[src/rtl/mem_access_stage.sv]
// -----------------------------------------------------------------------------
// mem_access_stage
//   MEM stage of the pipelined Harvard CPU, sitting between EX and WB.
//   One EX result is accepted per valid/ready handshake. Loads and stores
//   drive the data memory port for MEM_LAT cycles. Non-memory results are
//   passed straight through. The payload is then offered to WB on a
//   valid/ready handshake.
//
//   Every memory-control output comes straight from a flop. The data memory
//   write path is level-sensitive, so a combinational glitch on mem_write
//   could corrupt memory.
//
// Parameters
//   A_BITS   data address width      (default `A_BITS)
//   D_BITS   data word width         (default `D_BITS)
//   R_BITS   register index width    (default 3)
//   MEM_LAT  access cycles per load/store, 1..15
//
// Ports
//   clk, rst_n                     clock (rising edge), async active-low reset
//   ex_valid/ex_ready              EX handshake
//   ex_is_load, ex_is_store        operation kind (both set = store + error)
//   ex_addr, ex_wdata, ex_result   address, store data, ALU result
//   ex_rd, ex_rd_we                destination register and its write enable
//   mem_write, mem_read            data memory strobes (registered)
//   mem_address, mem_data_in       data memory address / write data (registered)
//   mem_data_out                   data memory read data
//   wb_valid/wb_ready              WB handshake
//   wb_data, wb_rd, wb_we          WB payload
//   op_err                         sticky illegal-operation flag
//
// Optional feature (macro MEM_BOUNDS_EN)
//   When defined, a load/store with ex_addr >= `MEMSIZE is not issued to
//   memory. It completes immediately with wb_data=0 and wb_we=0, and it sets
//   op_err.
// -----------------------------------------------------------------------------
`ifndef A_BITS
`define A_BITS 8
`endif
`ifndef D_BITS
`define D_BITS 8
`endif
`ifndef MEMSIZE
`define MEMSIZE 128
`endif

module mem_access_stage #(
  parameter int A_BITS  = `A_BITS,
  parameter int D_BITS  = `D_BITS,
  parameter int R_BITS  = 3,
  parameter int MEM_LAT = 1
) (
  input  logic              clk,
  input  logic              rst_n,
  input  logic              ex_valid,
  output logic              ex_ready,
  input  logic              ex_is_load,
  input  logic              ex_is_store,
  input  logic [A_BITS-1:0] ex_addr,
  input  logic [D_BITS-1:0] ex_wdata,
  input  logic [D_BITS-1:0] ex_result,
  input  logic [R_BITS-1:0] ex_rd,
  input  logic              ex_rd_we,
  output logic              mem_write,
  output logic              mem_read,
  output logic [A_BITS-1:0] mem_address,
  output logic [D_BITS-1:0] mem_data_in,
  input  logic [D_BITS-1:0] mem_data_out,
  output logic              wb_valid,
  input  logic              wb_ready,
  output logic [D_BITS-1:0] wb_data,
  output logic [R_BITS-1:0] wb_rd,
  output logic              wb_we,
  output logic              op_err
);

  localparam int CW = 4;  // MEM_LAT-1 fits for the legal range 1..15

  typedef enum logic [1:0] {IDLE, ACCESS, HOLD} state_t;

  // WB-bound payload
  typedef struct packed {
    logic [D_BITS-1:0] data;
    logic [R_BITS-1:0] rd;
    logic              we;
  } wb_pay_t;

  state_t            state, state_nx;
  logic [CW-1:0]     cnt, cnt_nx;
  logic              ld_q, ld_nx;         // the access in flight is a load
  logic              mem_write_nx, mem_read_nx;
  logic [A_BITS-1:0] addr_nx;
  logic [D_BITS-1:0] wdata_nx;
  wb_pay_t           pay_q, pay_nx;
  logic              wb_valid_nx, err_nx;

  logic accept, mem_op, is_store, oob;

  assign ex_ready = (state == IDLE) | ((state == HOLD) & wb_ready);
  assign accept   = ex_valid & ex_ready;
  assign mem_op   = ex_is_load | ex_is_store;
  // A load+store combination is executed as a store.
  assign is_store = ex_is_store;

`ifdef MEM_BOUNDS_EN
  localparam longint unsigned MEM_LIMIT = `MEMSIZE;
  assign oob = mem_op & (64'(ex_addr) >= MEM_LIMIT);
`else
  assign oob = 1'b0;
`endif

  assign wb_data = pay_q.data;
  assign wb_rd   = pay_q.rd;
  assign wb_we   = pay_q.we;

  // Next-state / next-output logic. Every output is registered below, so
  // nothing combinational reaches the memory port.
  always_comb begin
    state_nx     = state;
    cnt_nx       = cnt;
    ld_nx        = ld_q;
    mem_write_nx = mem_write;
    mem_read_nx  = mem_read;
    addr_nx      = mem_address;
    wdata_nx     = mem_data_in;
    pay_nx       = pay_q;
    wb_valid_nx  = wb_valid;
    err_nx       = op_err;

    case (state)
      ACCESS: begin
        // The store strobe lasts only for the first access cycle.
        mem_write_nx = 1'b0;
        if (cnt == '0) begin
          mem_read_nx = 1'b0;
          if (ld_q) pay_nx.data = mem_data_out;
          wb_valid_nx = 1'b1;
          state_nx    = HOLD;
        end else begin
          cnt_nx = cnt - 1'b1;
        end
      end
      HOLD: begin
        if (wb_ready) begin
          wb_valid_nx = 1'b0;
          state_nx    = IDLE;
        end
      end
      default: ;
    endcase

    // An accept only happens in IDLE or in HOLD with WB draining. It
    // overrides the HOLD->IDLE path, so back-to-back operations have no bubble.
    if (accept) begin
      pay_nx.rd   = ex_rd;
      pay_nx.data = ex_result;
      if (ex_is_load & ex_is_store) err_nx = 1'b1;
      if (mem_op & ~oob) begin
        state_nx     = ACCESS;
        cnt_nx       = CW'(MEM_LAT - 1);
        ld_nx        = ~is_store;
        mem_read_nx  = ~is_store;
        mem_write_nx = is_store;
        addr_nx      = ex_addr;
        wdata_nx     = ex_wdata;
        pay_nx.we    = ex_rd_we & ~is_store;
        wb_valid_nx  = 1'b0;
      end else if (mem_op) begin
        // Out-of-range access: nothing is issued to memory. Complete at once.
        state_nx    = HOLD;
        pay_nx.data = '0;
        pay_nx.we   = 1'b0;
        err_nx      = 1'b1;
        wb_valid_nx = 1'b1;
      end else begin
        state_nx    = HOLD;
        pay_nx.we   = ex_rd_we;
        wb_valid_nx = 1'b1;
      end
    end
  end

  // An async reset drops mem_write at once, so an aborted store cannot
  // strobe again.
  always_ff @(posedge clk or negedge rst_n) begin
    if (!rst_n) begin
      state       <= IDLE;
      cnt         <= '0;
      ld_q        <= 1'b0;
      mem_write   <= 1'b0;
      mem_read    <= 1'b0;
      mem_address <= '0;
      mem_data_in <= '0;
      pay_q       <= '0;
      wb_valid    <= 1'b0;
      op_err      <= 1'b0;
    end else begin
      state       <= state_nx;
      cnt         <= cnt_nx;
      ld_q        <= ld_nx;
      mem_write   <= mem_write_nx;
      mem_read    <= mem_read_nx;
      mem_address <= addr_nx;
      mem_data_in <= wdata_nx;
      pay_q       <= pay_nx;
      wb_valid    <= wb_valid_nx;
      op_err      <= err_nx;
    end
  end

endmodule

[config.mk]
export PLATFORM = asap7
export DESIGN_NAME = mem_access_stage
export DESIGN_NICKNAME = d
export VERILOG_FILES = /design/src/rtl/mem_access_stage.sv
export SDC_FILE = /design/constraint.sdc
export NUM_CORES = 1
export LEC_CHECK = 0
export BUFFER_PORTS_ARGS = -buffer_cell BUFx4_ASAP7_75t_R
export CAP_MARGIN = 20
export CORE_MARGIN = 3
export CORE_UTILIZATION = 51
export CORNER = BC
export CTS_CLUSTER_SIZE = 12
export DETAILED_ROUTE_END_ITERATION = 16
export MAX_ROUTING_LAYER = M5
export PLACE_DENSITY = 0.81
export SYNTH_ARGS = -nofsm -noshare
export SYNTH_HDL_FRONTEND = slang
export SYNTH_SLANG_ARGS = --single-unit
[constraint.sdc]
# times in ps, capacitances in fF
create_clock -name clk -period 190 [get_ports clk]
set_clock_uncertainty 10 [all_clocks]
set_input_delay 47.5 -clock clk [delete_from_list [all_inputs] [get_ports clk]]
set_output_delay 47.5 -clock clk [all_outputs]
set_load 0.5 [all_outputs]
* Word level (Yosys, flattened, before mapping)
Cells that the tools add are included.
Cells by class: $add $sub $neg 1, eq/ne operators 4, mux-type cells 26, bitwise logic cells 7, reductions and logical operators 10
Operators with widths (count):
- 8-bit two-way mux | 3
- 4-bit two-way mux | 4
- 1-bit two-way mux | 12
- 12-bit two-way mux | 1
- 2-bit two-way mux | 4
- 3-bit inequality test, second input constant | 2
- 3-bit AND reduction | 2
- 2-bit nonzero test | 3
- 1-bit bitwise AND | 4
- 4-bit logical NOT | 1
- 2-bit one-hot mux with 2 select lines | 1
- 2-bit AND reduction | 2
- 4-bit by 1-bit subtractor with 4-bit output, second input constant | 1
- 3-bit nonzero test | 1
- 2-bit by 1-bit == test with 1-bit output, second input constant | 1
- 2-bit == test, second input constant | 1
- 2-bit logical NOT | 1
- 1-bit bitwise OR | 2
- 1-bit one-hot mux with 2 select lines | 1
- 1-bit NOT | 1
Word-level totals: bits in registers 39, input port bits 42, output and inout port bits 33, logic and storage cells 60

* Depth between registers and ports, before layout
Gate-level depths: netlist of run 1.
word-level depth 6, mapped depth 7, depth with buffers taken out 4

* Worst setup path after synthesis of run 1
OpenSTA, ideal clock, no wires.
path kind register to register, from reg state[0], to reg cnt[3], library setup time 14.7 ps, arrival 157.4 ps, data required time 165.3 ps, path slack 8.0 ps, stages on the path, launching flop included 8, path buffers 3, period minus slack after synthesis 182.0 ps, cell sequence DFFASRHQNx1 > BUFx6f > OA211x2 > BUFx6f > OA21x2 > BUFx6f > OR3x1 > INVx1
On the way: longest elaborated chain between the ends 5, elaborated cells between the ends (all ways) 9, classes of those cells eq/ne (2); mux (3); bitwise (3); reduce/logical (1)
RTL lines:
- start, declared | RTL line 88 | state_t state, state_nx;
- start signal, assigned | RTL line 198 | state <= state_nx;
- 2-bit == test | RTL line 99 | assign ex_ready = (state == IDLE) | ((state == HOLD) & wb_ready);
- 1-bit bitwise AND | RTL line 99
- 1-bit bitwise OR | RTL line 99
- 1-bit bitwise AND | RTL line 100 | assign accept = ex_valid & ex_ready;
- 4-bit two-way mux * | RTL line 154 | if (accept) begin
- net cnt_nx[3] | RTL line 89 | logic [CW-1:0] cnt, cnt_nx;
- end signal, assigned | RTL line 199 | cnt <= cnt_nx;
- end, declared | RTL line 89
The timed path passes the listed nets; every way through them passes the cells marked *. A chain may end at the register's enable or synchronous reset.

* Final worst setup path of run 1
from reg state[0], to reg pay_q (netlist bit wb_data[4])
On the way: longest elaborated chain between the ends 6, elaborated cells between the ends (all ways) 11, classes of those cells eq/ne (2); mux (1); bitwise (3); reduce/logical (5)
RTL lines:
- 2-bit == test | RTL line 99
- 1-bit bitwise AND | RTL line 99
- 1-bit bitwise OR | RTL line 99
- 1-bit bitwise AND | RTL line 100
- 2-bit nonzero test (no line)
- 3-bit AND reduction (no line)
- end signal, assigned | RTL line 205 | pay_q <= pay_nx;
- end, declared | RTL line 94 | wb_pay_t pay_q, pay_nx;
Parallel ways exist; a longest one is shown, timed or not.

==> run metrics, run 1 <==
DR pass1 iterations 4; CP endpoint kind flip-flop; routed length on M3 317 um; Die Ht 13.26 um; fraction of final layout cells with drive strength greater than 1 0.5080; DPL Wire Length 580 um; GR Overflow Total 0; Layout Cells excl Fill 365; Final Routed Wirelength 730 um; RSZ-0062 raised after global routing true; Worst Tran Pin Value 76.52 ps; register area 14.41 um^2; CTS clock-pin slew for the worst setup and hold paths 29 ps; DR WL M4 82 um; Clock Sinks 38; Initial DRC Count 65; TritonCTS buffer count 5; Residual DRC 0; R2R Setup Slk 2 ps; # Max-Cap Violations 0; async set-or-reset flop fraction in the synthesized netlist 1.000; leakage power 0.02055 uW; Initial Util 0.5299; DIE AREA 175.9 um^2; post-route clock period utilization 0.9920; Place WS 0.9613 ps; Max Clk Rate 5306 MHz; Setup Viol. Count Final 0; Mapped Cells 186; peak supply drop 0.007112 V; DR vias 2123; row count 26; core area 50.80 um^2; minimum clock period after layout 188.5 ps; pwr dens 41360 nW/um^2; post-synth top area share 0.5352; crit path DAT 216 ps; routability cong. 0.5637; ANT nets after route 0; top cells by area, synth DFFASRHQNx1 (54%), AND2x2 (7.2%), INVx1 (6.2%); Worst Setup Start Kind flip-flop; most frequent cells after synthesis DFFASRHQNx1 (38), INVx1 (38), AND2x2 (22); dominant synthesized flop cell DFFASRHQNx1; status complete, no violations; Area Growth Syn to Fin 45.66%; Yosys top cell by area DFFASRHQNx1; launching point of the worst reg2reg path state[0]$_DFFE_PN0P_; min-delay worst type input pin to asynchronous set/reset pin; Setup WS post-layout 1.524 ps; Placed Cells 350; yosys warns 1; vias per cell 5.816; reg2reg path depth 5; CTS tree done; largest net degree at the start of global routing 39; final hold vios 0; FF+latch count, synth 38; critical path fanouts, max 8; WL per Instance 2.000 um; Fin Setup TNS 0 ps; final total power 1622 uW; ant diodes 0; max-slew violations 0; vias in the first global route 2039; Multi-input gate area 9.871 um^2; Die Wd 13.26 um; post-synthesis cell type count 25; Skew-Pair Late Insertion Delay 40 ps; Avg Inst Size Synth 0.1447 um^2; clk buf depth 2; Netlist Area Pre-Place 26.92 um^2; final net count 354; # fillers 274; CTS root buf BUFx2; GRT Util Overall 0.06404; global-route wire length before repair 1083 um; critical path required time 217 ps; H-tree Lvls 2; register area share after synthesis 0.5352; reg-to-reg endpoint wb_data[4]$_DFFE_PN0P_; Top Ports 75; Rel. slew slack 0.7609; CP Class flip-flop to flip-flop; Port Buf Inserts 74; wl on M2 238 um
## power by group
| part | internal [uW] | leakage, uW | switching, uW |
|---|---|---|---|
| clock network | 46.4 | 0.000397 | 111 |
| logic | 571 | 0.0158 | 344 |
| registers | 495 | 0.00438 | 54.1 |
| total | 1110 | 0.0206 | 509 |
## per-stage QoR
step	util	hold slack (ps)	instance area [um^2]
4_1_cts	0.7664	4.693	38.93
2_1_floorplan	-	20.60	28.53
6_report	0.7718	1.028	39.21
3_5_place_dp	0.7388	30.80	37.53
5_1_grt	0.7718	0.7865	39.21
3_3_place_gp	0.7388	30.80	37.53
## state kept, by name, summed over array words and instances (netlist names)
name / count
mem_address: 8
mem_data_in: 8
wb_data: 8
cnt: 4
wb_rd: 3
ld_q: 1
mem_read: 1
mem_write: 1
op_err: 1
state: 1
wb_valid: 1
wb_we: 1
## placed cells by master (no fill, tap or decap), drive strengths merged
cell / instances
BUF: 96
INV: 42
DFFASRHQN: 38
TIEHI: 38
AND2: 22
AO21: 22
OR3: 17
OA211: 9
OA21: 7
OAI21: 4
OR2: 3
AND4: 2
AND3: 2
NOR2: 2
AO32: 2
NAND2: 2
AND5: 2
XNOR2: 1
NAND3: 1
OR5: 1
## critical path, stage by stage, from the launching register on
cell,delay [ps]
DFFASRHQNx1,47
BUFx3,17
BUFx6f,12
OR5x2,49
OR3x1,23
OA211x2,27
## routing by layer
layer / GRT usage / up-vias / share of wire
M7: - / - / 0
M1: - / 812 / -
M4: 0.02294 / 59 / 0.11
M6: - / 0 / 0
M3: 0.08761 / 150 / 0.43
M2: 0.09377 / 1102 / 0.33
M5: 0.03983 / 0 / 0.12
## worst max path at each step
stage,startpoint,to
6_report,state[0]$_DFFE_PN0P_,wb_data[4]$_DFFE_PN0P_
5_1_grt,wb_valid$_DFFE_PN0P_,wb_valid
4_1_cts,state[0]$_DFFE_PN0P_,ex_ready
3_5_place_dp,ex_valid,mem_read$_DFF_PN0_
3_3_place_gp,ex_valid,mem_read$_DFF_PN0_
2_1_floorplan,state[0]$_DFFE_PN0P_,cnt[3]$_DFF_PN0_
## area by class of cell
class                      instances  area share
timing repair buffer              91      0.2395
sequential                        38      0.3674
clock buffer                       5    0.009297
inverter                          39     0.04463
tie                               38     0.04239
multi-input combinational         99      0.2518
tap                               52     0.03868
clock inverter                     3    0.006322
## timing repair
action                     4_1_cts  5_1_grt
hold endpoints to repair         0        0
setup buffers                    5        1
gates cloned                     0        1
gates resized for setup          5        3
hold buffers                     0        0
setup endpoints to repair        7        9
pin swaps                        1       11
## kinds of logic after synthesis
logic type | after synthesis | share of synthesized area
XOR/XNOR | 1 | 0.005959
other | 1 | 0.001625
flip-flops | 38 | 0.5352
AO/OA/AOI/OAI | 43 | 0.1674
buffers and inverters | 49 | 0.1073
AND/OR/NAND/NOR | 54 | 0.1826
Power figures use the tool's default switching activity.
==> inputs of run 2 (changes only) <==
CORE_UTILIZATION = 55   (was 51)
PLACE_DENSITY = 0.87   (was 0.81)
clock period = 240 ps   (was 190 ps; I/O delays follow)
==> run 2 against run 1 <==
Final cell count shrank 4.7%. Clock power shrank 16%. Sequential share of layout area grew 1.8 points. Largest cell class unchanged.
==> run metrics, run 2 (synthesis gave the netlist of run 1 again) <==
status complete, no violations; core area 47.02 um^2 (-7.4%); postcts setup bufs 0 (-5); TritonCTS buffer count 5 (unchanged); Worst Tran Pin Value 78.81 ps (+2.289 ps); CP Class flip-flop to flip-flop; ant diodes 0 (unchanged); R2R Setup Slk 20 ps (+18 ps); Die Ht 13.00 um (-2.0%); WL per Instance 2.020 um (+1.0%); Layout Cells excl Fill 348 (-4.7%); Worst Setup Start Kind flip-flop; leakage power 0.01886 uW (-8.3%); Residual DRC 0 (unchanged); hold_buf cts 0 (unchanged); Final Routed Wirelength 703 um (-3.7%); Setup Viol. Count Final 0 (unchanged); routability cong. 0.5834 (+3.5%); ANT nets after route 0 (unchanged); CP endpoint kind flip-flop; Crit path max-delay family compound AO/OA/AOI/OAI gates; Port Buf Inserts 74 (unchanged); slowest CP cell DFFASRHQNx1; CP bufs+invs 0 (-2); # Max-Cap Violations 0 (unchanged); post-route clock period utilization 0.9166 (-0.07540); wl on M2 212 um (-11%); GR Overflow Total 0 (unchanged); crit path DAT 238 ps (+22 ps); Util after Layout 0.7941 (+0.02229); vias per cell 5.922 (+1.8%); RSZ-0062 raised after global routing false; Clock power frac 0.109 (+0.012); final instance area 37.34 um^2 (-4.8%); Int Pwr 833.9 uW (-25%); DIE AREA 168.9 um^2 (-4.0%); Place WS 20.81 ps (+19.85 ps); minimum clock period after layout 220.0 ps (+31.50 ps); clk buf depth 2 (unchanged); Net Sw Frac 0.3112 (-0.002626); Max Clk Rate 4546 MHz (-14%); min-delay worst type input pin to asynchronous set/reset pin; vias in the first global route 2011 (-1.4%); Crit path largest cell delay 63 ps (+15 ps); DR pass1 iterations 4 (unchanged); Rel. slew slack 0.7537 (-0.007153); Area Growth Syn to Fin 38.73%; largest net degree at the start of global routing 39 (unchanged); Skew-Pair Late Insertion Delay 39 ps (-2 ps); CTS tree done; max-slew violations 0 (unchanged); Fin Setup TNS 0 ps (unchanged); Comb power frac 0.524 (-0.040); CTS clock-pin slew for the worst setup and hold paths 27 ps (-2 ps); GRT Util Overall 0.06571 (+0.001668); Die Wd 13.00 um (-2.0%); PostCTS Resize Cnt 0 (-5); pwr dens 32430 nW/um^2 (-22%); final net count 339 (-4.2%); critical path fanouts, max 21 (+13); most common cell after layout, fill and taps aside BUFx4; row count 25 (-3.8%); final hold vios 0 (unchanged); critical path required time 258 ps (+41 ps); Setup WS post-layout 20.02 ps (+18.50 ps); Placed Cells 340 (-2.9%); fraction of final layout cells with drive strength greater than 1 0.4765 (-0.03148); Initial Util 0.5724 (+0.04256); Initial DRC Count 112 (+72%); commonest cells after routing, fill and taps aside BUFx4 (74), INVx1 (38), DFFASRHQNx1 (38), TIEHIx1 (38), AND2x2 (22); H-tree Lvls 2 (unchanged); crit path cell chain OA211x2 -> OA21x2 -> NOR2x1 -> AO32x1; DPL Wire Length 581.1 um (+0.19%); CTS root buf BUFx2; DR vias 2061 (-2.9%); Post-DP Area 36.65 um^2 (-2.3%); Max Used Layer M5; net switching power 376.9 uW (-26%); Top Ports 75 (unchanged); global-route wire length before repair 1065 um (-1.7%); peak supply drop 0.005556 V (-22%); Clock Sinks 38 (unchanged); routed length on M3 312 um (-1.6%); Reg power frac 0.367 (+0.028); DR WL M4 99 um (+21%)
[run 2: path summary, 6_finish.rpt]
kind	startpoint	depth (start not counted)	to
worst max-delay path	state[0]$_DFFE_PN0P_	4	mem_read$_DFF_PN0_
worst min-delay path	rst_n	1	mem_address[5]$_DFFE_PN0P_
worst max register to register	state[0]$_DFFE_PN0P_	4	mem_read$_DFF_PN0_
worst min register to register	op_err$_DFFE_PN0P_	2	op_err$_DFFE_PN0P_
max in group asynchronous	rst_n	1	wb_data[0]$_DFFE_PN0P_
min in group clk	ex_is_load	2	mem_read$_DFF_PN0_
[run 2: final cells by class]
type / instances / area, um^2
clock buffers: 6 / 0.5395
clock inverters: 2 / 0.1458
fillers: 240 / 9.681
inverters: 39 / 1.735
multi-input cells: 98 / 9.579
flip-flops and latches: 38 / 14.41
well taps: 50 / 1.458
tie cells: 38 / 1.662
repair buffers: 77 / 7.815
[run 2: power groups by stage]
| stage | Clock (uW) | Combinational, uW | Sequential (uW) |
|---|---|---|---|
| floorplan | 0 | 424 | 439 |
| CTS | 134 | 643 | 444 |
| finish | 132 | 634 | 444 |
| detailed placement | 0 | 641 | 452 |
| global route | 143 | 668 | 450 |
| global placement | 0 | 635 | 450 |
[run 2: metal layers]
| metal | track usage | up-vias |
|---|---|---|
| M7 | - | - |
| M6 | - | 0 |
| M5 | 0.03270 | 0 |
| M4 | 0.02499 | 62 |
| M3 | 0.09560 | 175 |
| M2 | 0.09525 | 1044 |
| M1 | - | 780 |
[run 2: worst reg2reg max path, stage by stage, from the launching register on]
cell and delay (ps):
DFFASRHQNx1 63, OA211x2 54, OA21x2 38, NOR2x1 23, AO32x1 22
[run 2: stage by stage]
| stage | hold WS, ps | total power, uW |
|---|---|---|
| after floorplan | 33.10 | 863.8 |
| after global placement | 35.83 | 1085 |
| after detailed placement | 37.09 | 1093 |
| after CTS | 19.45 | 1222 |
| after global routing | 16.00 | 1261 |
| final | 15.26 | 1211 |
==> inputs of run 3 (changes only) <==
ABC_AREA = 0   (was unset)
PLACE_DENSITY = 0.95   (was 0.87)
clock period = 268 ps   (was 240 ps; I/O delays follow)
==> run 3 against run 2 <==
Sequential power decreased by 8.8%. Flip-flop and latch count unchanged. Total power shrank 8.7%. Sequential share of layout area unchanged. Global-route usage grew 0.14 points. Utilization unchanged. Worst setup slack improved by 17 ps. Via count up 0.92%. First-iteration DRC count is 31% lower. Die area unchanged. Cell area unchanged. Wire length is 2.1% higher. Highest routed layer unchanged.
==> run metrics, run 3 (synthesis gave the netlist of run 1 again) <==
DPL Wire Length 590.7 um (+1.7%); crit path cell chain OA21x2 -> BUFx4; commonest cells after routing, fill and taps aside BUFx4 (74), INVx1 (38), DFFASRHQNx1 (38), TIEHIx1 (38), AND2x2 (22); ANT nets after route 0 (unchanged); RSZ-0062 raised after global routing false; Worst Setup Start Kind flip-flop; row count 25 (unchanged); max-slew violations 0 (unchanged); critical path fanouts, max 10 (-52%); reg2reg path depth 4 (unchanged); # fillers 222 (-7.5%); largest net degree at the start of global routing 39 (unchanged); most common cell after layout, fill and taps aside BUFx4; Die Wd 13.00 um (unchanged); Fin Setup TNS 0 ps (unchanged); Skew-Pair Late Insertion Delay 40 ps (about the same); Setup Viol. Count Final 0 (unchanged); min-delay worst type input pin to asynchronous set/reset pin; Initial Util 0.5724 (unchanged); Post-DP Area 36.48 um^2 (-0.48%); WHS 21.64 ps (+6.384 ps); Die Ht 13.00 um (unchanged); critical path required time 191 ps (-67 ps); GR Overflow Total 0 (unchanged); post-route clock period utilization 0.8614; # Max-Cap Violations 0 (unchanged); global-route wire length before repair 1073 um (+0.75%); fraction of final layout cells with drive strength greater than 1 0.4730 (-0.003537); Max Clk Rate 4332 MHz; H-tree Lvls 2 (unchanged); minimum clock period after layout 230.8 ps; Crit path largest cell delay 71 ps (+7 ps); Port Buf Inserts 74 (unchanged); CP Class flip-flop to output pin; status complete, no violations; pwr dens 29610 nW/um^2 (-8.7%); clk buf depth 2 (unchanged); TritonCTS buffer count 5 (unchanged); core area 47.02 um^2 (unchanged); final net count 337 (-0.59%); slowest CP cell DFFASRHQNx1; ant diodes 0 (unchanged); CTS clock-pin slew for the worst setup and hold paths 26 ps (about the same); routability cong. 0.5715 (-2.0%); Rel. slew slack 0.7154 (-0.03832); Area Growth Syn to Fin 38.73% (unchanged); CTS root buf BUFx2; GRT Util Overall 0.06715 (+0.001439); WL per Instance 2.075 um (+2.7%); Worst Tran Pin Value 91.07 ps (+12.26 ps); Clock Sinks 38 (unchanged); Util after Layout 0.7941 (unchanged); final instance area 37.34 um^2 (unchanged); peak supply drop 0.005352 V (-3.7%); leakage power 0.01887 uW (about the same); DR pass1 iterations 4 (unchanged); Top Ports 75 (unchanged); Initial DRC Count 77 (-31%); CP endpoint kind output pin; final hold vios 0 (unchanged); crit path DAT 154 ps (-84 ps); Residual DRC 0 (unchanged); hold_buf cts 0 (unchanged); CTS tree done; DIE AREA 168.9 um^2 (unchanged); vias per cell 6.012 (+1.5%); DR vias 2080 (+0.92%); vias in the first global route 2038 (+1.3%); Final Routed Wirelength 718 um (+2.1%); PostCTS Resize Cnt 0 (unchanged); postcts setup bufs 0 (unchanged)
-- run 3: changes by cell type in the layout (fill, tap and decap cells not counted) --
| cell | delta |
|---|---|
| INVx3 | -2 |
| BUFx3 | -2 |
| INVx4 | +1 |
| BUFx12 | +1 |
-- run 3: path summary, 6_finish.rpt --
kind | start | slack (ps) | to
worst max-delay path | wb_valid$_DFFE_PN0P_ | 37 | ex_ready
worst min-delay path | rst_n | 22 | wb_data[2]$_DFFE_PN0P_
min in group clk | op_err$_DFFE_PN0P_ | 37 | op_err$_DFFE_PN0P_
worst max register to register | wb_valid$_DFFE_PN0P_ | 54 | mem_data_in[3]$_DFFE_PN0P_
max in group asynchronous | rst_n | 202 | wb_data[7]$_DFFE_PN0P_
worst min register to register | op_err$_DFFE_PN0P_ | 37 | op_err$_DFFE_PN0P_
-- run 3: worst max-delay path, delay by kind of cell, from the launching register on --
kind | cells | cell delay [ps]
flip-flops | 1 | 70
AO/OA/AOI/OAI | 1 | 27
buffers and inverters | 1 | 17
-- run 3: area by class of cell --
| cell class | count | area [um^2] | area share |
|---|---|---|---|
| Sequential cell | 38 | 14.41 | 0.3858 |
| Multi-Input combinational cell | 98 | 9.579 | 0.2565 |
| Timing Repair Buffer | 75 | 7.640 | 0.2046 |
| Inverter | 39 | 1.735 | 0.04647 |
| Tie cell | 38 | 1.662 | 0.04451 |
| Tap cell | 50 | 1.458 | 0.03905 |
| Clock buffer | 7 | 0.7727 | 0.02070 |
| Clock inverter | 1 | 0.08748 | 0.002343 |
-- run 3: stage by stage --
stage | setup slack [ps] | power [uW] | cells
6_report | 37.15 | 1106 | 346
5_1_grt | 31.41 | 1150 | 346
4_1_cts | 36.66 | 1114 | 346
3_5_place_dp | 49.23 | 974.3 | 338
3_3_place_gp | 51.10 | 965.8 | 338
2_1_floorplan | 79.11 | 773.5 | 223
-- run 3: power breakdown --
| part | total [uW] | internal, uW | switching (uW) |
|---|---|---|---|
| clock | 144 | 69.6 | 73.9 |
| combinational | 557 | 345 | 212 |
| sequential | 405 | 351 | 53.6 |
-- run 3: metal layers --
metal  vias to the layer above  GRT usage  wire [um]
M5                           0    0.03463         80
M1                         776          -          -
M3                         171    0.09091        305
M6                           0          -          0
M7                           -          -          0
M4                          54    0.03094        104
M2                        1079    0.09938        227
